Note: the PDK is modified. The flow below ran on ASAP7 with modified .lib files, in which the cells' delays, pin capacitances and power were randomly rescaled. The results are therefore not those of the original ASAP7. The other PDK files (.lef, .gds, wire RC) are unchanged.

===== config.mk =====
export PLATFORM = asap7
export DESIGN_NAME = ex_muldiv_unit_flat
export DESIGN_NICKNAME = d
export VERILOG_FILES = /design/src/rtl/ex_muldiv_unit_pkg.sv /design/src/rtl/ex_muldiv_unit_if.sv /design/src/rtl/ex_muldiv_unit_datapath.sv /design/src/rtl/ex_muldiv_unit.sv /design/src/flat_wrapper.sv
export SDC_FILE = /design/constraint.sdc
export NUM_CORES = 1
export LEC_CHECK = 0
export BUFFER_PORTS_ARGS = -buffer_cell BUFx2_ASAP7_75t_R
export CORE_MARGIN = 1
export CORE_UTILIZATION = 25
export CORNER = TC
export DETAILED_ROUTE_END_ITERATION = 10
export PLACE_DENSITY = 0.47
export SYNTH_ARGS = -nofsm -noshare
export SYNTH_HDL_FRONTEND = slang
export SYNTH_HIERARCHICAL = 1
export SYNTH_MINIMUM_KEEP_SIZE = 0
export SYNTH_SLANG_ARGS = --single-unit
export TC_NLDM_LIB_FILES = /design/modified/asap7sc7p5t_AO_RVT_TT_nldm_211120.lib /design/modified/asap7sc7p5t_INVBUF_RVT_TT_nldm_220122.lib /design/modified/asap7sc7p5t_OA_RVT_TT_nldm_211120.lib /design/modified/asap7sc7p5t_SIMPLE_RVT_TT_nldm_211120.lib /design/modified/asap7sc7p5t_SEQ_RVT_TT_nldm_220123.lib

===== constraint.sdc =====
# times in ps, capacitances in fF
create_clock -name clk -period 1019 [get_ports clk]
set_input_delay 203.8 -clock clk [delete_from_list [all_inputs] [get_ports clk]]
set_output_delay 203.8 -clock clk [all_outputs]
set_load 3 [all_outputs]

===== src/rtl/ex_muldiv_unit_pkg.sv =====
// Shared pipeline definitions for the execute-stage multiply/divide unit:
// opcodes, FSM state encoding and the default datapath width.
package pipeline_pkg;

  localparam int DEF_WIDTH = 32;

  localparam logic [5:0] OP_MUL  = 6'h18;
  localparam logic [5:0] OP_MULU = 6'h19;
  localparam logic [5:0] OP_DIV  = 6'h1A;
  localparam logic [5:0] OP_DIVU = 6'h1B;

  typedef enum logic [1:0] {
    IDLE,
    BUSY,
    FIX,
    DONE
  } muldiv_state_e;

  function automatic logic isMulDiv(input logic [5:0] op);
    return (op == OP_MUL) || (op == OP_MULU) || (op == OP_DIV) || (op == OP_DIVU);
  endfunction

endpackage


===== src/rtl/ex_muldiv_unit_if.sv =====
// ID/EX-to-EX/MEM handshake bundle for the multiply/divide unit. The master is
// the pipeline side that issues operations; the slave is the unit itself.
interface ex_muldiv_unit_if #(
  parameter int WIDTH = pipeline_pkg::DEF_WIDTH
);

  logic             valid_in;
  logic [5:0]       alu_op_in;
  logic [WIDTH-1:0] regA_in;
  logic [WIDTH-1:0] regB_in;
  logic [3:0]       regC_adress_in;
  logic             write_inst_in;
  logic             flush;

  logic             stall;
  logic             busy;
  logic             done;
  logic [WIDTH-1:0] hi_out;
  logic [WIDTH-1:0] lo_out;
  logic             div_zero;
  logic [3:0]       regC_adress_out;
  logic             write_inst_out;

  modport master (
    output valid_in, alu_op_in, regA_in, regB_in, regC_adress_in, write_inst_in, flush,
    input  stall, busy, done, hi_out, lo_out, div_zero, regC_adress_out, write_inst_out
  );

  modport slave (
    input  valid_in, alu_op_in, regA_in, regB_in, regC_adress_in, write_inst_in, flush,
    output stall, busy, done, hi_out, lo_out, div_zero, regC_adress_out, write_inst_out
  );

endinterface


===== src/rtl/ex_muldiv_unit_datapath.sv =====
// Iterative multiply/divide datapath: a 2*WIDTH accumulator that holds
// {partial product, multiplier} or {remainder, quotient}, plus the sign fix-up.
module muldiv_datapath #(
  parameter int WIDTH = pipeline_pkg::DEF_WIDTH
) (
  input  logic               clk,
  input  logic               rst_n,
  input  logic               load_i,
  input  logic               step_i,
  input  logic               fix_i,
  input  logic               isDiv_i,
  input  logic               isSigned_i,
  input  logic [WIDTH-1:0]   opA_i,
  input  logic [WIDTH-1:0]   opB_i,
  output logic [2*WIDTH-1:0] result_o
);

  logic [2*WIDTH-1:0] acc_q;
  logic [WIDTH-1:0]   operand_q;
  logic               isDiv_q;
  logic               negLo_q;
  logic               negHi_q;

  logic [WIDTH-1:0]   magA;
  logic [WIDTH-1:0]   magB;
  logic [WIDTH:0]     mulSum;
  logic [2*WIDTH-1:0] mulNext;
  logic [WIDTH:0]     divTrial;
  logic [WIDTH:0]     divDiff;
  logic               divOk;
  logic [2*WIDTH-1:0] divNext;
  logic [WIDTH-1:0]   fixHi;
  logic [WIDTH-1:0]   fixLo;

  assign magA = (isSigned_i && opA_i[WIDTH-1]) ? -opA_i : opA_i;
  assign magB = (isSigned_i && opB_i[WIDTH-1]) ? -opB_i : opB_i;

  // Shift-add: add the multiplicand into the upper half when the current
  // multiplier bit is set, then shift the whole accumulator right with carry.
  assign mulSum  = {1'b0, acc_q[2*WIDTH-1:WIDTH]} + (acc_q[0] ? {1'b0, operand_q} : '0);
  assign mulNext = {mulSum, acc_q[WIDTH-1:1]};

  // Restoring divide: shift the next dividend bit into the remainder and keep
  // the difference only when it did not go negative.
  assign divTrial = {acc_q[2*WIDTH-1:WIDTH], acc_q[WIDTH-1]};
  assign divDiff  = divTrial - {1'b0, operand_q};
  assign divOk    = ~divDiff[WIDTH];
  assign divNext  = {(divOk ? divDiff[WIDTH-1:0] : divTrial[WIDTH-1:0]), acc_q[WIDTH-2:0], divOk};

  always_comb begin
    fixHi = acc_q[2*WIDTH-1:WIDTH];
    fixLo = acc_q[WIDTH-1:0];
    if (isDiv_q) begin
      if (negHi_q) fixHi = -acc_q[2*WIDTH-1:WIDTH];
      if (negLo_q) fixLo = -acc_q[WIDTH-1:0];
    end else if (negLo_q) begin
      {fixHi, fixLo} = -acc_q;
    end
  end

  assign result_o = {fixHi, fixLo};

  always_ff @(posedge clk or negedge rst_n) begin
    if (!rst_n) begin
      acc_q     <= '0;
      operand_q <= '0;
      isDiv_q   <= 1'b0;
      negLo_q   <= 1'b0;
      negHi_q   <= 1'b0;
    end else if (load_i) begin
      isDiv_q <= isDiv_i;
      negLo_q <= isSigned_i && (opA_i[WIDTH-1] ^ opB_i[WIDTH-1]);
      negHi_q <= isSigned_i && isDiv_i && opA_i[WIDTH-1];
      if (isDiv_i) begin
        acc_q     <= {{WIDTH{1'b0}}, magA};
        operand_q <= magB;
      end else begin
        acc_q     <= {{WIDTH{1'b0}}, magB};
        operand_q <= magA;
      end
    end else if (step_i) begin
      acc_q <= isDiv_q ? divNext : mulNext;
    end else if (fix_i) begin
      acc_q <= result_o;
    end
  end

endmodule


===== src/rtl/ex_muldiv_unit.sv =====
// Execute-stage multi-cycle multiply/divide unit: stalls the front of the pipe
// while iterating and hands a registered hi/lo result plus tag to EX/MEM.
module ex_muldiv_unit
  import pipeline_pkg::*;
#(
  parameter int WIDTH = DEF_WIDTH,
  parameter int CNT_W = 6
) (
  input  logic             clk,
  input  logic             rst_n,
  ex_muldiv_unit_if.slave  bus
);

  muldiv_state_e      state_q;
  logic [CNT_W-1:0]   cnt_q;
  logic [3:0]         tag_q;
  logic               wr_q;
  logic [WIDTH-1:0]   hi_q;
  logic [WIDTH-1:0]   lo_q;
  logic               done_q;
  logic               divZero_q;
  logic [3:0]         tagOut_q;
  logic               wrOut_q;

  logic               startCond;
  logic               opIsDiv;
  logic               opIsSigned;
  logic               startZero;
  logic               dpLoad;
  logic               dpStep;
  logic               dpFix;
  logic [2*WIDTH-1:0] dpResult;

  assign opIsDiv    = (bus.alu_op_in == OP_DIV) || (bus.alu_op_in == OP_DIVU);
  assign opIsSigned = (bus.alu_op_in == OP_MUL) || (bus.alu_op_in == OP_DIV);
  assign startCond  = (state_q == IDLE) && bus.valid_in && isMulDiv(bus.alu_op_in) && !bus.flush;
  assign startZero  = startCond && opIsDiv && (bus.regB_in == '0);

  assign dpLoad = startCond && !startZero;
  assign dpStep = (state_q == BUSY) && !bus.flush;
  assign dpFix  = (state_q == FIX) && !bus.flush;

  muldiv_datapath #(
    .WIDTH(WIDTH)
  ) u_datapath (
    .clk       (clk),
    .rst_n     (rst_n),
    .load_i    (dpLoad),
    .step_i    (dpStep),
    .fix_i     (dpFix),
    .isDiv_i   (opIsDiv),
    .isSigned_i(opIsSigned),
    .opA_i     (bus.regA_in),
    .opB_i     (bus.regB_in),
    .result_o  (dpResult)
  );

  // Divide-by-zero skips the iteration entirely and retires straight from IDLE.
  always_ff @(posedge clk or negedge rst_n) begin
    if (!rst_n) begin
      state_q   <= IDLE;
      cnt_q     <= '0;
      tag_q     <= '0;
      wr_q      <= 1'b0;
      hi_q      <= '0;
      lo_q      <= '0;
      done_q    <= 1'b0;
      divZero_q <= 1'b0;
      tagOut_q  <= '0;
      wrOut_q   <= 1'b0;
    end else begin
      done_q <= 1'b0;
      if (bus.flush && (state_q != IDLE)) begin
        state_q <= IDLE;
        wrOut_q <= 1'b0;
      end else begin
        unique case (state_q)
          IDLE: begin
            if (startCond) begin
              tag_q     <= bus.regC_adress_in;
              wr_q      <= bus.write_inst_in;
              cnt_q     <= '0;
              divZero_q <= 1'b0;
              if (startZero) begin
                state_q   <= DONE;
                done_q    <= 1'b1;
                divZero_q <= 1'b1;
                hi_q      <= bus.regA_in;
                lo_q      <= '1;
                tagOut_q  <= bus.regC_adress_in;
                wrOut_q   <= bus.write_inst_in;
              end else begin
                state_q <= BUSY;
              end
            end
          end
          BUSY: begin
            cnt_q <= cnt_q + CNT_W'(1);
            if (cnt_q == CNT_W'(WIDTH - 1)) state_q <= FIX;
          end
          FIX: begin
            state_q  <= DONE;
            done_q   <= 1'b1;
            hi_q     <= dpResult[2*WIDTH-1:WIDTH];
            lo_q     <= dpResult[WIDTH-1:0];
            tagOut_q <= tag_q;
            wrOut_q  <= wr_q;
          end
          DONE: state_q <= IDLE;
          default: state_q <= IDLE;
        endcase
      end
    end
  end

  assign bus.stall           = startCond || (state_q == BUSY) || (state_q == FIX);
  assign bus.busy            = (state_q != IDLE);
  assign bus.done            = done_q;
  assign bus.hi_out          = hi_q;
  assign bus.lo_out          = lo_q;
  assign bus.div_zero        = divZero_q;
  assign bus.regC_adress_out = tagOut_q;
  assign bus.write_inst_out  = wrOut_q;

endmodule


===== src/flat_wrapper.sv =====
// flat-port wrapper written by rule: the top's interface ports become plain ports
module ex_muldiv_unit_flat import pipeline_pkg::*;
#(
  parameter int WIDTH = DEF_WIDTH,
  parameter int CNT_W = 6
)
  (clk, rst_n, bus_valid_in, bus_alu_op_in, bus_regA_in, bus_regB_in, bus_regC_adress_in, bus_write_inst_in, bus_flush, bus_stall, bus_busy, bus_done, bus_hi_out, bus_lo_out, bus_div_zero, bus_regC_adress_out, bus_write_inst_out);
  ex_muldiv_unit_if #(.WIDTH(WIDTH)) bus_i ();
  input  logic clk;
  input  logic rst_n;
  input wire logic [$bits(bus_i.valid_in)-1:0] bus_valid_in;
  input wire logic [$bits(bus_i.alu_op_in)-1:0] bus_alu_op_in;
  input wire logic [$bits(bus_i.regA_in)-1:0] bus_regA_in;
  input wire logic [$bits(bus_i.regB_in)-1:0] bus_regB_in;
  input wire logic [$bits(bus_i.regC_adress_in)-1:0] bus_regC_adress_in;
  input wire logic [$bits(bus_i.write_inst_in)-1:0] bus_write_inst_in;
  input wire logic [$bits(bus_i.flush)-1:0] bus_flush;
  output wire logic [$bits(bus_i.stall)-1:0] bus_stall;
  output wire logic [$bits(bus_i.busy)-1:0] bus_busy;
  output wire logic [$bits(bus_i.done)-1:0] bus_done;
  output wire logic [$bits(bus_i.hi_out)-1:0] bus_hi_out;
  output wire logic [$bits(bus_i.lo_out)-1:0] bus_lo_out;
  output wire logic [$bits(bus_i.div_zero)-1:0] bus_div_zero;
  output wire logic [$bits(bus_i.regC_adress_out)-1:0] bus_regC_adress_out;
  output wire logic [$bits(bus_i.write_inst_out)-1:0] bus_write_inst_out;
  assign bus_i.valid_in = bus_valid_in;
  assign bus_i.alu_op_in = bus_alu_op_in;
  assign bus_i.regA_in = bus_regA_in;
  assign bus_i.regB_in = bus_regB_in;
  assign bus_i.regC_adress_in = bus_regC_adress_in;
  assign bus_i.write_inst_in = bus_write_inst_in;
  assign bus_i.flush = bus_flush;
  assign bus_stall = bus_i.stall;
  assign bus_busy = bus_i.busy;
  assign bus_done = bus_i.done;
  assign bus_hi_out = bus_i.hi_out;
  assign bus_lo_out = bus_i.lo_out;
  assign bus_div_zero = bus_i.div_zero;
  assign bus_regC_adress_out = bus_i.regC_adress_out;
  assign bus_write_inst_out = bus_i.write_inst_out;
  ex_muldiv_unit #(.WIDTH(WIDTH), .CNT_W(CNT_W)) u_core (.clk(clk), .rst_n(rst_n), .bus(bus_i));
endmodule

===== asap7_excerpts/config.mk =====
# Some lines of asap7/config.mk
# The design's config.mk overrides what is set with ?=.
export DONT_USE_CELLS          = *x1p*_ASAP7* *xp*_ASAP7*
export DONT_USE_CELLS          += SDF* ICG*
export PLACE_DENSITY ?= 0.60
export MIN_ROUTING_LAYER       ?= M2
export MIN_CLK_ROUTING_LAYER   ?= M4
export MAX_ROUTING_LAYER       ?= M7

===== asap7_excerpts/tech.lef =====
# Some lines of asap7/lef/asap7_tech_1x_201209.lef
LAYER M1
  TYPE ROUTING ;
  DIRECTION VERTICAL ;
  PITCH 0.036 ;
  WIDTH 0.018 ;
END M1
LAYER M2
  TYPE ROUTING ;
  DIRECTION HORIZONTAL ;
  WIDTH 0.018 ;
  PITCH 0.045 0.036 ;
END M2
LAYER M3
  TYPE ROUTING ;
  DIRECTION VERTICAL ;
  PITCH 0.036 ;
  WIDTH 0.018 ;
END M3
LAYER M4
  TYPE ROUTING ;
  DIRECTION HORIZONTAL ;
  PITCH 0.048 ;
  WIDTH 0.024 ;
END M4
LAYER M5
  TYPE ROUTING ;
  DIRECTION VERTICAL ;
  PITCH 0.048 ;
  WIDTH 0.024 ;
END M5
LAYER M6
  TYPE ROUTING ;
  DIRECTION HORIZONTAL ;
  PITCH 0.064 ;
  WIDTH 0.032 ;
END M6
LAYER M7
  TYPE ROUTING ;
  DIRECTION VERTICAL ;
  PITCH 0.064 ;
  WIDTH 0.032 ;
  TYPE ROUTING ;
  DIRECTION VERTICAL ;
END M7
# Some lines of asap7/lef/asap7sc7p5t_28_R_1x_220121a.lef
SITE asap7sc7p5t
  CLASS CORE ;
  SIZE 0.054 BY 0.270 ;
END asap7sc7p5t

===== asap7_excerpts/setRC.tcl =====
# Some lines of asap7/setRC.tcl
# Resistance in kohm and capacitance in fF, per um of wire. Final timing uses extracted values instead.
set_layer_rc -layer M2 -resistance 4.62311E-02 -capacitance 1.84542E-01
set_layer_rc -layer M3 -resistance 3.63251E-02 -capacitance 1.53955E-01
set_layer_rc -layer M4 -resistance 2.03083E-02 -capacitance 1.89434E-01
set_layer_rc -layer M5 -resistance 1.93005E-02 -capacitance 1.71593E-01
set_layer_rc -layer M6 -resistance 1.18619E-02 -capacitance 1.76146E-01
set_layer_rc -layer M7 -resistance 1.25311E-02 -capacitance 1.47030E-01
set_wire_rc -signal -resistance 3.23151E-02 -capacitance 1.73323E-01
set_wire_rc -clock -resistance 5.13971E-02 -capacitance 1.44549E-01

===== asap7_excerpts/modified/cells.lib =====
/* modified .lib: these are not the original PDK's values */
/* An excerpt, not the whole library; the values are the modified ones that the flow read. Cells:
   for some kinds of gate, the type with the most total area after synthesis. It also covers part of
   the worst setup path after synthesis. Some of that path's arcs have their delay table, with only
   the index points near the path's slews and loads. Where several tables fit an arc's edges, the
   slowest sets its delay; tables that set no delay on this path are left out. The other tables are
   samples, cut to their first index points. Units and nominal conditions, the same in each file,
   are given once. Everything else is left out. */
/* /design/modified/asap7sc7p5t_AO_RVT_TT_nldm_211120.lib (modified) */
library (asap7sc7p5t_AO_RVT_TT_nldm_211120) {
  delay_model : table_lookup;
  capacitive_load_unit (1,ff);
  leakage_power_unit : "1pW";
  time_unit : "1ps";
  voltage_unit : "1V";
  nom_voltage : 0.7;
  lu_table_template (delay_template_7x7_x1) {
    variable_1 : input_net_transition;
    variable_2 : total_output_net_capacitance;
  }
  power_lut_template (power_template_7x7_x1) {
    variable_1 : input_transition_time;
    variable_2 : total_output_net_capacitance;
  }
  cell (AO21x1_ASAP7_75t_R) {
    area : 0.08748;
    leakage_power () {
      value : 260.866;
    }
    pin (Y) {
      direction : output;
      function : "(A1 * A2) + (B)";
      timing () {
        related_pin : "A1";
        timing_sense : positive_unate;
        timing_type : combinational;
        cell_rise (delay_template_7x7_x1) {
          index_1 ("10, 20, 40, 80");
          index_2 ("0.72, 1.44, 2.88");
          values ( \
            "25.4843, 30.1723, 38.6872", \
            "28.401, 33.094, 41.6262", \
            "32.9549, 37.7281, 46.406", \
            "39.2915, 44.2077, 53.0205" \
          );
        }
      }
      internal_power () {
        related_pin : "B";
        when : "(!A1 * !A2)";
        rise_power (power_template_7x7_x1) {
          index_1 ("5, 10, 20");
          index_2 ("0.72, 1.44");
          values ( \
            "0.0869219, 0.0904084", \
            "0.0833443, 0.0866338", \
            "0.079839, 0.0826113" \
          );
        }
      }
    }
    pin (A1) {
      direction : input;
      capacitance : 0.522663;
      rise_capacitance : 0.522663;
      fall_capacitance : 0.51463;
    }
    pin (A2) {
      direction : input;
      capacitance : 0.535819;
      rise_capacitance : 0.535819;
      fall_capacitance : 0.535433;
    }
    pin (B) {
      direction : input;
      capacitance : 0.536493;
      rise_capacitance : 0.530639;
      fall_capacitance : 0.536493;
    }
  }
}
/* /design/modified/asap7sc7p5t_INVBUF_RVT_TT_nldm_220122.lib (modified) */
library (asap7sc7p5t_INVBUF_RVT_TT_nldm_211120) {
  lu_table_template (delay_template_7x7_x1) {
    variable_1 : input_net_transition;
    variable_2 : total_output_net_capacitance;
  }
  cell (BUFx2_ASAP7_75t_R) {
    area : 0.0729;
    leakage_power () {
      value : 290.587;
    }
    pin (Y) {
      direction : output;
      function : "A";
      timing () {
        related_pin : "A";
        timing_sense : positive_unate;
        timing_type : combinational;
        cell_fall (delay_template_7x7_x1) {
          index_1 ("5, 10, 20, 40, 80");
          index_2 ("1.44, 2.88, 5.76, 11.52");
          values ( \
            "24.1944, 28.1882, 35.0825, 47.7609", \
            "26.4021, 30.4244, 37.3194, 49.9985", \
            "31.2229, 35.133, 41.9403, 54.753", \
            "39.6554, 43.7823, 50.7045, 63.4347", \
            "51.2873, 55.7336, 63.012, 75.8797" \
          );
        }
      }
    }
    pin (A) {
      direction : input;
      capacitance : 0.667849;
      rise_capacitance : 0.667849;
      fall_capacitance : 0.667787;
    }
  }
  cell (INVx1_ASAP7_75t_R) {
    area : 0.04374;
    leakage_power () {
      value : 123.804;
    }
    pin (Y) {
      direction : output;
      function : "!A";
      timing () {
        related_pin : "A";
        timing_sense : negative_unate;
        timing_type : combinational;
        cell_fall (delay_template_7x7_x1) {
          index_1 ("40, 80, 160");
          index_2 ("0.72, 1.44, 2.88, 5.76");
          values ( \
            "13.5344, 18.1791, 25.0749, 35.75", \
            "17.7047, 24.1923, 33.8605, 48.0853", \
            "22.9689, 31.8637, 45.2528, 65.0029" \
          );
        }
      }
    }
    pin (A) {
      direction : input;
      capacitance : 0.855501;
      rise_capacitance : 0.855501;
      fall_capacitance : 0.855113;
    }
  }
}
/* /design/modified/asap7sc7p5t_OA_RVT_TT_nldm_211120.lib (modified) */
library (asap7sc7p5t_OA_RVT_TT_nldm_211120) {
  lu_table_template (delay_template_7x7_x1) {
    variable_1 : input_net_transition;
    variable_2 : total_output_net_capacitance;
  }
  cell (OA211x2_ASAP7_75t_R) {
    area : 0.11664;
    leakage_power () {
      value : 191.72;
    }
    pin (Y) {
      direction : output;
      function : "(A1 * B * C) + (A2 * B * C)";
    }
    pin (A1) {
      direction : input;
      capacitance : 0.497854;
      rise_capacitance : 0.492785;
      fall_capacitance : 0.497854;
    }
    pin (A2) {
      direction : input;
      capacitance : 0.527246;
      rise_capacitance : 0.526984;
      fall_capacitance : 0.527246;
    }
    pin (B) {
      direction : input;
      capacitance : 0.401688;
      rise_capacitance : 0.401688;
      fall_capacitance : 0.3953;
    }
    pin (C) {
      direction : input;
      capacitance : 0.412543;
      rise_capacitance : 0.412543;
      fall_capacitance : 0.403773;
    }
  }
  cell (OAI21x1_ASAP7_75t_R) {
    area : 0.11664;
    pin (Y) {
      direction : output;
      function : "(!A1 * !A2) + (!B)";
      timing () {
        related_pin : "A2";
        timing_sense : negative_unate;
        timing_type : combinational;
        cell_rise (delay_template_7x7_x1) {
          index_1 ("20, 40");
          index_2 ("1.44, 2.88, 5.76");
          values ( \
            "17.0366, 22.6275, 33.7097", \
            "21.1978, 27.6292, 39.0009" \
          );
        }
      }
    }
    pin (A1) {
      direction : input;
      capacitance : 1.13465;
      rise_capacitance : 1.13465;
      fall_capacitance : 1.11899;
    }
    pin (A2) {
      direction : input;
      capacitance : 0.971547;
      rise_capacitance : 0.971547;
      fall_capacitance : 0.97147;
    }
    pin (B) {
      direction : input;
      capacitance : 1.2757;
      rise_capacitance : 1.27352;
      fall_capacitance : 1.2757;
    }
  }
}
/* /design/modified/asap7sc7p5t_SIMPLE_RVT_TT_nldm_211120.lib (modified) */
library (asap7sc7p5t_SIMPLE_RVT_TT_nldm_211120) {
  lu_table_template (delay_template_7x7_x1) {
    variable_1 : input_net_transition;
    variable_2 : total_output_net_capacitance;
  }
  power_lut_template (power_template_7x7_x1) {
    variable_1 : input_transition_time;
    variable_2 : total_output_net_capacitance;
  }
  cell (AND2x2_ASAP7_75t_R) {
    area : 0.08748;
    leakage_power () {
      value : 286.091;
    }
    pin (Y) {
      direction : output;
      function : "(A * B)";
      timing () {
        related_pin : "A";
        timing_sense : positive_unate;
        timing_type : combinational;
        cell_rise (delay_template_7x7_x1) {
          index_1 ("5, 10");
          index_2 ("1.44, 2.88, 5.76");
          values ( \
            "21.9762, 26.0286, 33.0692", \
            "23.3461, 27.3862, 34.454" \
          );
        }
      }
    }
    pin (A) {
      direction : input;
      capacitance : 0.604158;
      rise_capacitance : 0.604158;
      fall_capacitance : 0.587629;
    }
    pin (B) {
      direction : input;
      capacitance : 0.657902;
      rise_capacitance : 0.657531;
      fall_capacitance : 0.657902;
    }
  }
  cell (FAx1_ASAP7_75t_R) {
    area : 0.20412;
    pin (CON) {
      direction : output;
      function : "(!A * !B) + (!A * !CI) + (!B * !CI)";
      timing () {
        related_pin : "B";
        timing_sense : negative_unate;
        timing_type : combinational;
        when : "(!A * CI)";
        cell_rise (delay_template_7x7_x1) {
          index_1 ("10, 20, 40");
          index_2 ("1.44, 2.88, 5.76");
          values ( \
            "27.0285, 38.1065, 59.9096", \
            "30.1265, 41.211, 63.1243", \
            "36.2672, 47.3534, 69.3181" \
          );
        }
      }
    }
    pin (SN) {
      direction : output;
      function : "(A * B * !CI) + (A * !B * CI) + (!A * B * CI) + (!A * !B * !CI)";
    }
    pin (A) {
      direction : input;
      capacitance : 1.79042;
      rise_capacitance : 1.78682;
      fall_capacitance : 1.79042;
    }
    pin (B) {
      direction : input;
      capacitance : 1.95678;
      rise_capacitance : 1.95594;
      fall_capacitance : 1.95678;
    }
    pin (CI) {
      direction : input;
      capacitance : 1.46457;
      rise_capacitance : 1.46245;
      fall_capacitance : 1.46457;
    }
  }
  cell (MAJx2_ASAP7_75t_R) {
    area : 0.13122;
    leakage_power () {
      value : 259.566;
    }
    pin (Y) {
      direction : output;
      function : "(A * B) + (A * C) + (B * C)";
    }
    pin (A) {
      direction : input;
      capacitance : 0.585666;
      rise_capacitance : 0.585309;
      fall_capacitance : 0.585666;
    }
    pin (B) {
      direction : input;
      capacitance : 1.10516;
      rise_capacitance : 1.09639;
      fall_capacitance : 1.10516;
    }
    pin (C) {
      direction : input;
      capacitance : 0.93983;
      rise_capacitance : 0.93983;
      fall_capacitance : 0.939014;
    }
  }
  cell (NAND2x1_ASAP7_75t_R) {
    area : 0.08748;
    leakage_power () {
      value : 180.646;
    }
    pin (Y) {
      direction : output;
      function : "(!A) + (!B)";
      timing () {
        related_pin : "A";
        timing_sense : negative_unate;
        timing_type : combinational;
        cell_rise (delay_template_7x7_x1) {
          index_1 ("5, 10, 20");
          index_2 ("0.72, 1.44, 2.88");
          values ( \
            "10.1696, 13.0745, 18.7403", \
            "11.8506, 14.8509, 20.4979", \
            "15.4357, 18.3794, 24.0963" \
          );
        }
      }
    }
    pin (A) {
      direction : input;
      capacitance : 1.0892;
      rise_capacitance : 1.0892;
      fall_capacitance : 1.04937;
    }
    pin (B) {
      direction : input;
      capacitance : 1.08936;
      rise_capacitance : 1.08773;
      fall_capacitance : 1.08936;
    }
  }
  cell (NOR2x1_ASAP7_75t_R) {
    area : 0.08748;
    leakage_power () {
      value : 151.816;
    }
    pin (Y) {
      direction : output;
      function : "(!A * !B)";
      timing () {
        related_pin : "A";
        timing_sense : negative_unate;
        timing_type : combinational;
        cell_rise (delay_template_7x7_x1) {
          index_1 ("5, 10");
          index_2 ("0.72, 1.44");
          values ( \
            "8.9263, 11.6247", \
            "10.3724, 13.0921" \
          );
        }
      }
    }
    pin (A) {
      direction : input;
      capacitance : 1.23167;
      rise_capacitance : 1.1854;
      fall_capacitance : 1.23167;
    }
    pin (B) {
      direction : input;
      capacitance : 1.25113;
      rise_capacitance : 1.25113;
      fall_capacitance : 1.24809;
    }
  }
  cell (OR3x1_ASAP7_75t_R) {
    area : 0.08748;
    leakage_power () {
      value : 169.913;
    }
    pin (Y) {
      direction : output;
      function : "(A) + (B) + (C)";
      timing () {
        related_pin : "A";
        timing_sense : positive_unate;
        timing_type : combinational;
        cell_fall (delay_template_7x7_x1) {
          index_1 ("20, 40, 80");
          index_2 ("0.72, 1.44, 2.88");
          values ( \
            "23.1316, 25.9295, 30.5422", \
            "27.3999, 30.261, 34.9236", \
            "33.7711, 36.7002, 41.4947" \
          );
        }
      }
    }
    pin (A) {
      direction : input;
      capacitance : 0.621084;
      rise_capacitance : 0.621084;
      fall_capacitance : 0.618883;
    }
    pin (B) {
      direction : input;
      capacitance : 0.580715;
      rise_capacitance : 0.56883;
      fall_capacitance : 0.580715;
    }
    pin (C) {
      direction : input;
      capacitance : 0.581015;
      rise_capacitance : 0.568022;
      fall_capacitance : 0.581015;
    }
  }
  cell (TIEHIx1_ASAP7_75t_R) {
    area : 0.04374;
    leakage_power () {
      value : 1.58707;
    }
    pin (H) {
      direction : output;
      function : "1";
    }
  }
  cell (XNOR2x2_ASAP7_75t_R) {
    area : 0.16038;
    leakage_power () {
      value : 475.439;
    }
    pin (Y) {
      direction : output;
      function : "(A * B) + (!A * !B)";
      timing () {
        related_pin : "A";
        timing_sense : negative_unate;
        timing_type : combinational;
        when : "!B";
        cell_fall (delay_template_7x7_x1) {
          index_1 ("10, 20, 40, 80");
          index_2 ("1.44, 2.88");
          values ( \
            "40.0394, 44.1424", \
            "43.5493, 47.635", \
            "48.8163, 52.9075", \
            "56.1895, 60.2652" \
          );
        }
      }
      internal_power () {
        related_pin : "B";
        when : "!A";
        rise_power (power_template_7x7_x1) {
          index_1 ("5, 10");
          index_2 ("1.44, 2.88, 5.76");
          values ( \
            "0.274227, 0.278616, 0.282929", \
            "0.27201, 0.276217, 0.280372" \
          );
        }
      }
    }
    pin (A) {
      direction : input;
      capacitance : 1.32281;
      rise_capacitance : 1.31701;
      fall_capacitance : 1.32281;
    }
    pin (B) {
      direction : input;
      capacitance : 1.27887;
      rise_capacitance : 1.27887;
      fall_capacitance : 1.13665;
    }
  }
}
/* /design/modified/asap7sc7p5t_SEQ_RVT_TT_nldm_220123.lib (modified) */
library (asap7sc7p5t_SEQ_RVT_TT_nldm_220123) {
  lu_table_template (delay_template_7x7) {
    variable_1 : input_net_transition;
    variable_2 : total_output_net_capacitance;
  }
  power_lut_template (passive_power_template_7x1) {
    variable_1 : input_transition_time;
  }
  cell (DFFASRHQNx1_ASAP7_75t_R) {
    area : 0.37908;
    leakage_power () {
      value : 343.38;
    }
    pin (QN) {
      direction : output;
      function : "IQN";
      timing () {
        related_pin : "CLK";
        timing_sense : non_unate;
        timing_type : rising_edge;
        cell_fall (delay_template_7x7) {
          index_1 ("5, 10");
          index_2 ("2.88, 5.76");
          values ( \
            "62.511, 75.0001", \
            "64.1192, 76.6083" \
          );
        }
      }
    }
    pin (CLK) {
      direction : input;
      capacitance : 0.657317;
      rise_capacitance : 0.657317;
      fall_capacitance : 0.654756;
      internal_power () {
        when : "(!D * !RESETN * !SETN * !QN)";
        rise_power (passive_power_template_7x1) {
          index_1 ("5, 10");
          values ( \
            "0.178899, 0.176952" \
          );
        }
      }
    }
    pin (D) {
      direction : input;
      capacitance : 0.797584;
      rise_capacitance : 0.797584;
      fall_capacitance : 0.793432;
    }
    pin (RESETN) {
      direction : input;
      capacitance : 1.0505;
      rise_capacitance : 1.0505;
      fall_capacitance : 1.047;
    }
    pin (SETN) {
      direction : input;
      capacitance : 1.53282;
      rise_capacitance : 1.52968;
      fall_capacitance : 1.53282;
    }
    ff (IQN,IQNN) {
      clear : "!SETN";
      clocked_on : "CLK";
      next_state : "!D";
      preset : "!RESETN";
    }
  }
}

Results with the modified .lib:
Yosys cells after proc, flatten, opt, wreduce, memory -nomap -nowiden
Index checks and enable logic that the tools add are counted.
{"block": "word_totals", "reg_bits": 183, "input_bits": 79, "out_inout_bits": 73, "elab_cells": 114}
{"block": "classes", "n_addsub": 8, "n_eq_ne": 13, "mux": 40, "bitwise_logic": 3, "reduce_logical": 35}
{"operator": "$mux 32", "n": 16}
{"operator": "$mux 64", "n": 4}
{"operator": "$neg 32->32", "n": 4}
{"operator": "$pmux 32 s2", "n": 2}
{"operator": "$neg 64->64", "n": 1}
{"operator": "$add 32x32->33", "n": 1}
{"operator": "$sub 33x32->33", "n": 1}
{"operator": "$logic_not 32->1", "n": 1}
{"operator": "$eq 6x5->1 const B", "n": 5}
{"operator": "$logic_and 1x1->1", "n": 14}
{"operator": "$pmux 6 s2", "n": 1}
{"operator": "$reduce_and 3->1", "n": 3}
{"operator": "$mux 2", "n": 4}
{"operator": "$mux 4", "n": 2}
{"operator": "$pmux 2 s4", "n": 1}
{"operator": "$pmux 4 s2", "n": 1}
{"operator": "$logic_or 1x1->1", "n": 7}
{"operator": "$add 6x1->6 const B", "n": 1}
{"operator": "$mux 1", "n": 6}
{"operator": "$mux 6", "n": 1}
{"operator": "$ne 3x2->1 const B", "n": 2}
{"operator": "$reduce_bool 2->1", "n": 3}
{"operator": "$reduce_bool 3->1", "n": 2}
{"operator": "$eq 2x2->1 const B", "n": 2}
{"operator": "10 further kinds", "n": 14}

Logic depth before layout (Yosys ltp)
{"block": "logic_depth", "ltp_word": 12, "mapped_depth": 19, "depth_no_buf": 13}

By module
The synthesis kept the hierarchy.
{"module": "muldiv_datapath", "n_inst": 1, "cells_each": 1992, "area_per_inst_um2": 235.569}
{"module": "ex_muldiv_unit", "n_inst": 1, "cells_each": 533, "area_per_inst_um2": 71.427}

Least setup slack after synthesis
Ideal clock, no wire load.
{"block": "synth_path", "path_type": "flip-flop to flip-flop", "from": "register u_core.u_datapath.acc_q[0]", "to": "register u_core.u_datapath.acc_q[53]", "arrival_time_ps": 862.1, "required_ps": 1010.8, "slack_ps": 148.7, "path_stages_with_launch": 20, "n_path_buf": 6, "path_cell_list": "DFFASRHQNx1 > BUFx2 > BUFx2 > BUFx2 > BUFx2 > BUFx2 > OR3x1 > FAx1 > INVx1 > AO21x1 > AO221x1 > AO31x2 > AO32x1 > OAI21x1 > AO21x1 > XNOR2x2 > AO21x1 > AO21x1 > AO32x1 > BUFx2"}
{"block": "synth_between", "elab_chain_len": 6, "elab_cells_between_ends": 9, "cone_classes": "add/sub (2); mux (7)"}
{"item": "from (decl)", "line": "ex_muldiv_unit_datapath.sv:18", "source": "logic [2*WIDTH-1:0] acc_q;"}
{"item": "from (signal assigned)", "line": "ex_muldiv_unit_datapath.sv:75", "source": "acc_q <= {{WIDTH{1'b0}}, magA};"}
{"item": "from (signal assigned)", "line": "ex_muldiv_unit_datapath.sv:78", "source": "acc_q <= {{WIDTH{1'b0}}, magB};"}
{"item": "from (signal assigned)", "line": "ex_muldiv_unit_datapath.sv:82", "source": "acc_q <= isDiv_q ? divNext : mulNext;"}
{"item": "$neg 64->64", "line": "ex_muldiv_unit_datapath.sv:57", "source": "{fixHi, fixLo} = -acc_q;"}
{"item": "$mux 32", "line": "ex_muldiv_unit_datapath.sv:56", "source": "end else if (negLo_q) begin"}
{"item": "$mux 32", "line": "ex_muldiv_unit_datapath.sv:53", "source": "if (isDiv_q) begin"}
{"item": "$mux 64", "line": "ex_muldiv_unit_datapath.sv:83", "source": "end else if (fix_i) begin"}
{"item": "$mux 64 (*)", "line": "ex_muldiv_unit_datapath.sv:81", "source": "end else if (step_i) begin"}
{"item": "$mux 64 (*)", "line": "ex_muldiv_unit_datapath.sv:70", "source": "end else if (load_i) begin"}
Every way passes the cells marked *; elsewhere a longest branch is shown, timed or not. The select of a mux whose other input is x is not followed.
A chain may end at the register's enable or synchronous reset.

Final worst setup path
{"block": "layout_path", "from": "register u_core.u_datapath.acc_q[40]", "to": "register u_core.u_datapath.acc_q[62]"}
{"block": "layout_between", "elab_chain_len": 6, "elab_cells_between_ends": 12, "cone_classes": "add/sub (4); mux (8)"}
{"item": "$neg 64->64 / $neg 32->32 (equally long branches)", "line": "ex_muldiv_unit_datapath.sv:57, ex_muldiv_unit_datapath.sv:54"}
{"item": "$mux 32, on equally long branches", "line": "ex_muldiv_unit_datapath.sv:56, ex_muldiv_unit_datapath.sv:54"}
{"item": "$mux 32", "line": "ex_muldiv_unit_datapath.sv:53"}
{"item": "$mux 64", "line": "ex_muldiv_unit_datapath.sv:83"}
{"item": "$mux 64 (*)", "line": "ex_muldiv_unit_datapath.sv:81"}
{"item": "$mux 64 (*)", "line": "ex_muldiv_unit_datapath.sv:70"}
Marks and branches as above.

Use of the excerpt's cells after synthesis
{"cell": "DFFASRHQNx1", "n": 183, "total_area_um2": 69.372}
{"cell": "XNOR2x2", "n": 242, "total_area_um2": 38.812}
{"cell": "AO21x1", "n": 261, "total_area_um2": 22.832}
{"cell": "OA211x2", "n": 138, "total_area_um2": 16.096}
{"cell": "BUFx2", "n": 192, "total_area_um2": 13.997}
{"cell": "NOR2x1", "n": 138, "total_area_um2": 12.072}
{"cell": "AND2x2", "n": 132, "total_area_um2": 11.547}
{"cell": "NAND2x1", "n": 104, "total_area_um2": 9.098}
{"cell": "INVx1", "n": 199, "total_area_um2": 8.704}
{"cell": "OR3x1", "n": 96, "total_area_um2": 8.398}
{"cell": "MAJx2", "n": 40, "total_area_um2": 5.249}
{"cell": "OAI21x1", "n": 36, "total_area_um2": 4.199}
{"cell": "FAx1", "n": 2, "total_area_um2": 0.408}
{"cell": "TIEHIx1", "n": 2, "total_area_um2": 0.087}
{"cell": "types not in the excerpt (35)", "n": 760, "total_area_um2": 86.124}
{"cell": "all cells", "n": 2525, "total_area_um2": 306.996}

Cell delays on the worst setup path before layout
Ideal clock, no wire load.
{"block": "synth_launch", "path_type": "flip-flop to flip-flop", "launch_clock_arrival_ps": 0.0}
{"cell": "DFFASRHQNx1", "pins": "CLK to QN", "edges": "rise to fall", "input_slew_ps": 0.0, "fanout": 7, "load_cap_fF": 5.17, "arc_delay_ps": 70.8}
{"cell": "BUFx2", "pins": "A to Y", "edges": "fall to fall", "input_slew_ps": 49.0, "fanout": 10, "load_cap_fF": 6.15, "arc_delay_ps": 54.3}
{"cell": "BUFx2", "pins": "A to Y", "edges": "fall to fall", "input_slew_ps": 33.8, "fanout": 10, "load_cap_fF": 7.00, "arc_delay_ps": 50.7}
{"cell": "BUFx2", "pins": "A to Y", "edges": "fall to fall", "input_slew_ps": 36.8, "fanout": 10, "load_cap_fF": 8.51, "arc_delay_ps": 55.4}
{"cell": "BUFx2", "pins": "A to Y", "edges": "fall to fall", "input_slew_ps": 43.3, "fanout": 10, "load_cap_fF": 10.51, "arc_delay_ps": 62.2}
{"cell": "BUFx2", "pins": "A to Y", "edges": "fall to fall", "input_slew_ps": 51.9, "fanout": 10, "load_cap_fF": 7.56, "arc_delay_ps": 58.4}
{"cell": "OR3x1", "pins": "A to Y", "edges": "fall to fall", "input_slew_ps": 39.9, "fanout": 2, "load_cap_fF": 2.47, "arc_delay_ps": 33.6}
{"cell": "FAx1", "pins": "B to CON", "edges": "fall to rise", "input_slew_ps": 19.0, "fanout": 2, "load_cap_fF": 2.13, "arc_delay_ps": 35.2}
{"cell": "INVx1", "pins": "A to Y", "edges": "rise to fall", "input_slew_ps": 56.6, "fanout": 4, "load_cap_fF": 2.14, "arc_delay_ps": 24.6}
{"cell": "AO21x1", "pins": "A2 to Y", "edges": "fall to fall", "input_slew_ps": 27.6, "fanout": 1, "load_cap_fF": 0.45, "arc_delay_ps": 34.2}
{"cell": "AO221x1", "pins": "C to Y", "edges": "fall to fall", "input_slew_ps": 12.7, "fanout": 2, "load_cap_fF": 2.02, "arc_delay_ps": 52.9}
{"cell": "AO31x2", "pins": "A2 to Y", "edges": "fall to fall", "input_slew_ps": 30.3, "fanout": 2, "load_cap_fF": 0.99, "arc_delay_ps": 34.5}
{"cell": "AO32x1", "pins": "B1 to Y", "edges": "fall to fall", "input_slew_ps": 11.4, "fanout": 3, "load_cap_fF": 2.89, "arc_delay_ps": 55.6}
{"cell": "OAI21x1", "pins": "A2 to Y", "edges": "fall to rise", "input_slew_ps": 36.6, "fanout": 3, "load_cap_fF": 2.36, "arc_delay_ps": 24.5}
{"cell": "AO21x1", "pins": "A1 to Y", "edges": "rise to rise", "input_slew_ps": 31.4, "fanout": 3, "load_cap_fF": 2.38, "arc_delay_ps": 41.3}
{"cell": "XNOR2x2", "pins": "A to Y", "edges": "rise to fall", "input_slew_ps": 35.8, "fanout": 1, "load_cap_fF": 0.54, "arc_delay_ps": 45.1}
{"cell": "AO21x1", "pins": "A2 to Y", "edges": "fall to fall", "input_slew_ps": 10.3, "fanout": 1, "load_cap_fF": 0.54, "arc_delay_ps": 27.9}
{"cell": "AO21x1", "pins": "B to Y", "edges": "fall to fall", "input_slew_ps": 13.4, "fanout": 1, "load_cap_fF": 0.39, "arc_delay_ps": 30.6}
{"cell": "AO32x1", "pins": "A2 to Y", "edges": "fall to fall", "input_slew_ps": 12.2, "fanout": 1, "load_cap_fF": 0.67, "arc_delay_ps": 42.0}
{"cell": "BUFx2", "pins": "A to Y", "edges": "fall to fall", "input_slew_ps": 17.7, "fanout": 1, "load_cap_fF": 0.79, "arc_delay_ps": 28.3}
{"block": "synth_capture", "arrival_time_ps": 862.1, "required_ps": 1010.8, "slack_ps": 148.7}

Results with the modified .lib:
==> key figures <==
Synthesis
  – Ys flop type: DFFASRHQNx1
  – Mapped Cells: 2525
  – Mapped Area: 307.0 µm²
  – Register area share after synthesis: 22.60%
  – Number of distinct library cells after synthesis: 49
  – Post-synthesis async set-or-reset flop share: 100.0%
  – Yosys reg bits: 183
  – Yosys top cell area share: 22.60%
  – Cell taking the most area after synthesis: DFFASRHQNx1
  – Synth Warn #: 34
  – Synth top area cells: DFFASRHQNx1 23%, XNOR2x2 13%, AO21x1 7.4%
  – Average size of a mapped cell: 0.1216 µm²

STA
  – Final Cycle Share: 72.37%
  – Setup TNS: 0 ps
  – Slew @ Worst Pin: 263.9 ps
  – Worst setup margin: 281.6 ps
  – RSZ-0062 raised after global routing: no
  – Setup Viol. Count Final: 0
  – Hold WS: 71.58 ps
  – Final max-slew violation count: 0
  – Fmax: 1356 MHz
  – Clk_skew: 23.76 ps
  – Minimum clock period: 737.4 ps
  – Hold Vio Cnt, Final: 0
  – Slew HR: 17.52%

Global routing
  – GRT Util Overall: 9.125%
  – Global route overflow: 0
  – Largest net degree at the start of global routing: 86
  – Number of global-route vias before repair: 21.53k
  – First-pass GRT wire length: 14.94 mm

Clocking
  – CTS resizes: 0
  – Post-CTS setup buffers: 0
  – Skew-Pair Late Insertion Delay: 137 ps
  – Hold buffer count at CTS: 0
  – Htree depth: 4
  – CTS buffer count: 17
  – Clock transition at path regs: 28 ps
  – Clock tree buffer depth: 2
  – CTS tree: built
  – Clock sink count: 183
  – Root Buffer: BUFx8

Pwr
  – Total Power: 1.697 mW
  – Comb power frac: 62.4%
  – Peak VDD IR: 1.883 mV
  – Pwr Density: 5140 nW/µm²
  – Sw Ratio: 56.85%
  – Part of the power in registers: 22.6%
  – Clk network pwr share: 15.0%
  – LEAKAGE: 481.1 nW
  – Psw: 0.9646 mW
  – Internal: 0.7317 mW

Worst setup path
  – R2R Path End: u_core/u_datapath/acc_q[62]
  – FF-to-FF Start: u_core/u_datapath/acc_q[40]
  – Crit end category: flop
  – Worst EP arrival: 848 ps
  – CP max FO: 18
  – R2R cell count: 11
  – Setup slack, reg-to-reg: 282 ps
  – Required time of the critical path: 1129 ps
  – Crit start category: flop
  – Crit Path Class: reg2reg

Layout
  – Final Core Density: 27.08%
  – Final net count: 2764
  – Final Non-Filler Cells: 3019
  – Commonest non-fill, non-tap cell in the layout: AO21x1
  – Area delta synth->final: 7.523%
  – Final instance area: 330.1 µm²
  – Ant. Diodes: 0
  – Fillers: 5748
  – Commonest cells after routing, fill and taps aside: 261 x AO21x1, 242 x XNOR2x2, 197 x INVx1
  – Layout cell share with drive strength beyond 1: 41.39%

Floorplan
  – Die Wd: 37.04 µm
  – Core ar.: 1219 µm²
  – # rows: 129
  – I/O Pins: 152
  – Initial Utilization: 25.19%
  – Die height: 37.04 µm
  – Die ar.: 1372 µm²

Routing
  – # DRC: 0
  – Vias after detailed routing: 25.91k
  – Routed wire length: 10.75 mm
  – Post-route ant nets: 0
  – Wire length on M4: 1.061 mm
  – Routed vias/inst: 8.584
  – Wire length on M2: 4.535 mm
  – Highest routed layer: M5
  – M3 WL post-DR: 5.022 mm
  – Drt pass-1 iters: 4
  – WL per Instance: 3.561 µm
  – First DRT Iteration DRCs: 728

Hold path
  – Hold_sp: u_core/cnt_q[3]
  – HP Class: reg2reg
  – Hold path cells: 2
  – Worst hold endpoint: u_core/cnt_q[3]

Job
  – Maximum capacitance violations: 0

Placed design
  – Pre-CTS WS: 251.4 ps
  – Placed wire-length estimate: 8.021 mm
  – Port Buf Inserts: 151
  – Placed inst area: 320.9 µm²
  – Final Wtd Congestion: 0.5935
  – Placed cells: 2987

Status
  – Status: finished, final reports clean
-- synth_stat cells (all sizes together) (13+ instances only) --
master,count
AND2,133
AND3,102
AND4,32
AND5,13
AO21,297
AO22,13
AO221,40
AO32,29
AOI21,56
BUF,220
DFFASRHQN,183
INV,201
MAJ,40
NAND2,105
NOR2,138
OA21,156
OA211,138
OAI21,36
OR2,79
OR3,96
OR4,47
OR5,22
XNOR2,242
XOR2,38
-- area by class of cell --
| class | count | area [µm²] | area share, % |
|---|---|---|---|
| clock buffers | 18 | 5.424 | 1.643 |
| well taps | 323 | 9.419 | 2.853 |
| inverters | 201 | 8.850 | 2.681 |
| clock inverters | 14 | 3.805 | 1.153 |
| flip-flops and latches | 183 | 69.37 | 21.02 |
| tie cells | 183 | 8.004 | 2.425 |
| repair buffers | 178 | 13.76 | 4.170 |
| multi-input cells | 1919 | 211.5 | 64.06 |
-- layer usage --
layer | vias up | GRT usage [%]
M7 | - | 0
M6 | 0 | 0
M5 | 0 | 1.168
M4 | 97 | 3.296
M3 | 1597 | 17.56
M2 | 15210 | 22.51
M1 | 9010 | -
-- critical path, stage by stage, from the launching register on --
cell and delay, ps:
DFFASRHQNx1 107, INVx1 71, AO22x1 53, AO32x1 59, AO21x1 45, AO211x2 48
AND3x1 42, OA21x2 58, NOR2x1 84, AND2x2 52, AO21x1 32, AO222x2 59
-- flip-flops by register name (all words and copies together) (netlist names) --
register / count
u_core/u_datapath/acc_q: 64
u_core/bus.hi_out: 32
u_core/bus.lo_out: 32
u_core/u_datapath/operand_q: 32
u_core/cnt_q: 6
u_core/bus.regC_adress_out: 4
u_core/tag_q: 4
u_core/state_q: 2
u_core/bus.div_zero: 1
u_core/bus.done: 1
u_core/bus.write_inst_out: 1
u_core/u_datapath/isDiv_q: 1
u_core/u_datapath/negHi_q: 1
u_core/u_datapath/negLo_q: 1
u_core/wr_q: 1
-- how the worst max path moves through the flow --
stage                                      from                     endpoint  slack, ps  cells after the start
floorplan            u_core/u_datapath/acc_q[0]  u_core/u_datapath/acc_q[53]        149                     19
global placement                      bus_flush  u_core/u_datapath/acc_q[24]        254                     12
detailed placement                    bus_flush  u_core/u_datapath/acc_q[24]        251                     12
CTS                 u_core/u_datapath/acc_q[39]  u_core/u_datapath/acc_q[62]        289                     11
global route        u_core/u_datapath/acc_q[40]  u_core/u_datapath/acc_q[62]        261                     11
finish              u_core/u_datapath/acc_q[40]  u_core/u_datapath/acc_q[62]        282                     11
-- cells by family after synthesis --
group	share of synthesized area, %
AO/OA/AOI/OAI	29.39
flip-flops	22.60
XOR/XNOR	14.63
AND/OR/NAND/NOR	23.01
adder cells (fa/ha/maj)	1.843
other	0.02850
buffers and inverters	8.496
-- power by group through the flow --
stage                     Clock [mW]  Combinational [mW]  Sequential [mW]
after floorplan                    0               0.990            0.267
after global placement             0                1.05            0.386
after detailed placement           0                1.05            0.384
after CTS                      0.257                1.05            0.381
after global routing           0.264                1.10            0.390
final                          0.255                1.06            0.383
Power figures use the tool's default switching activity.
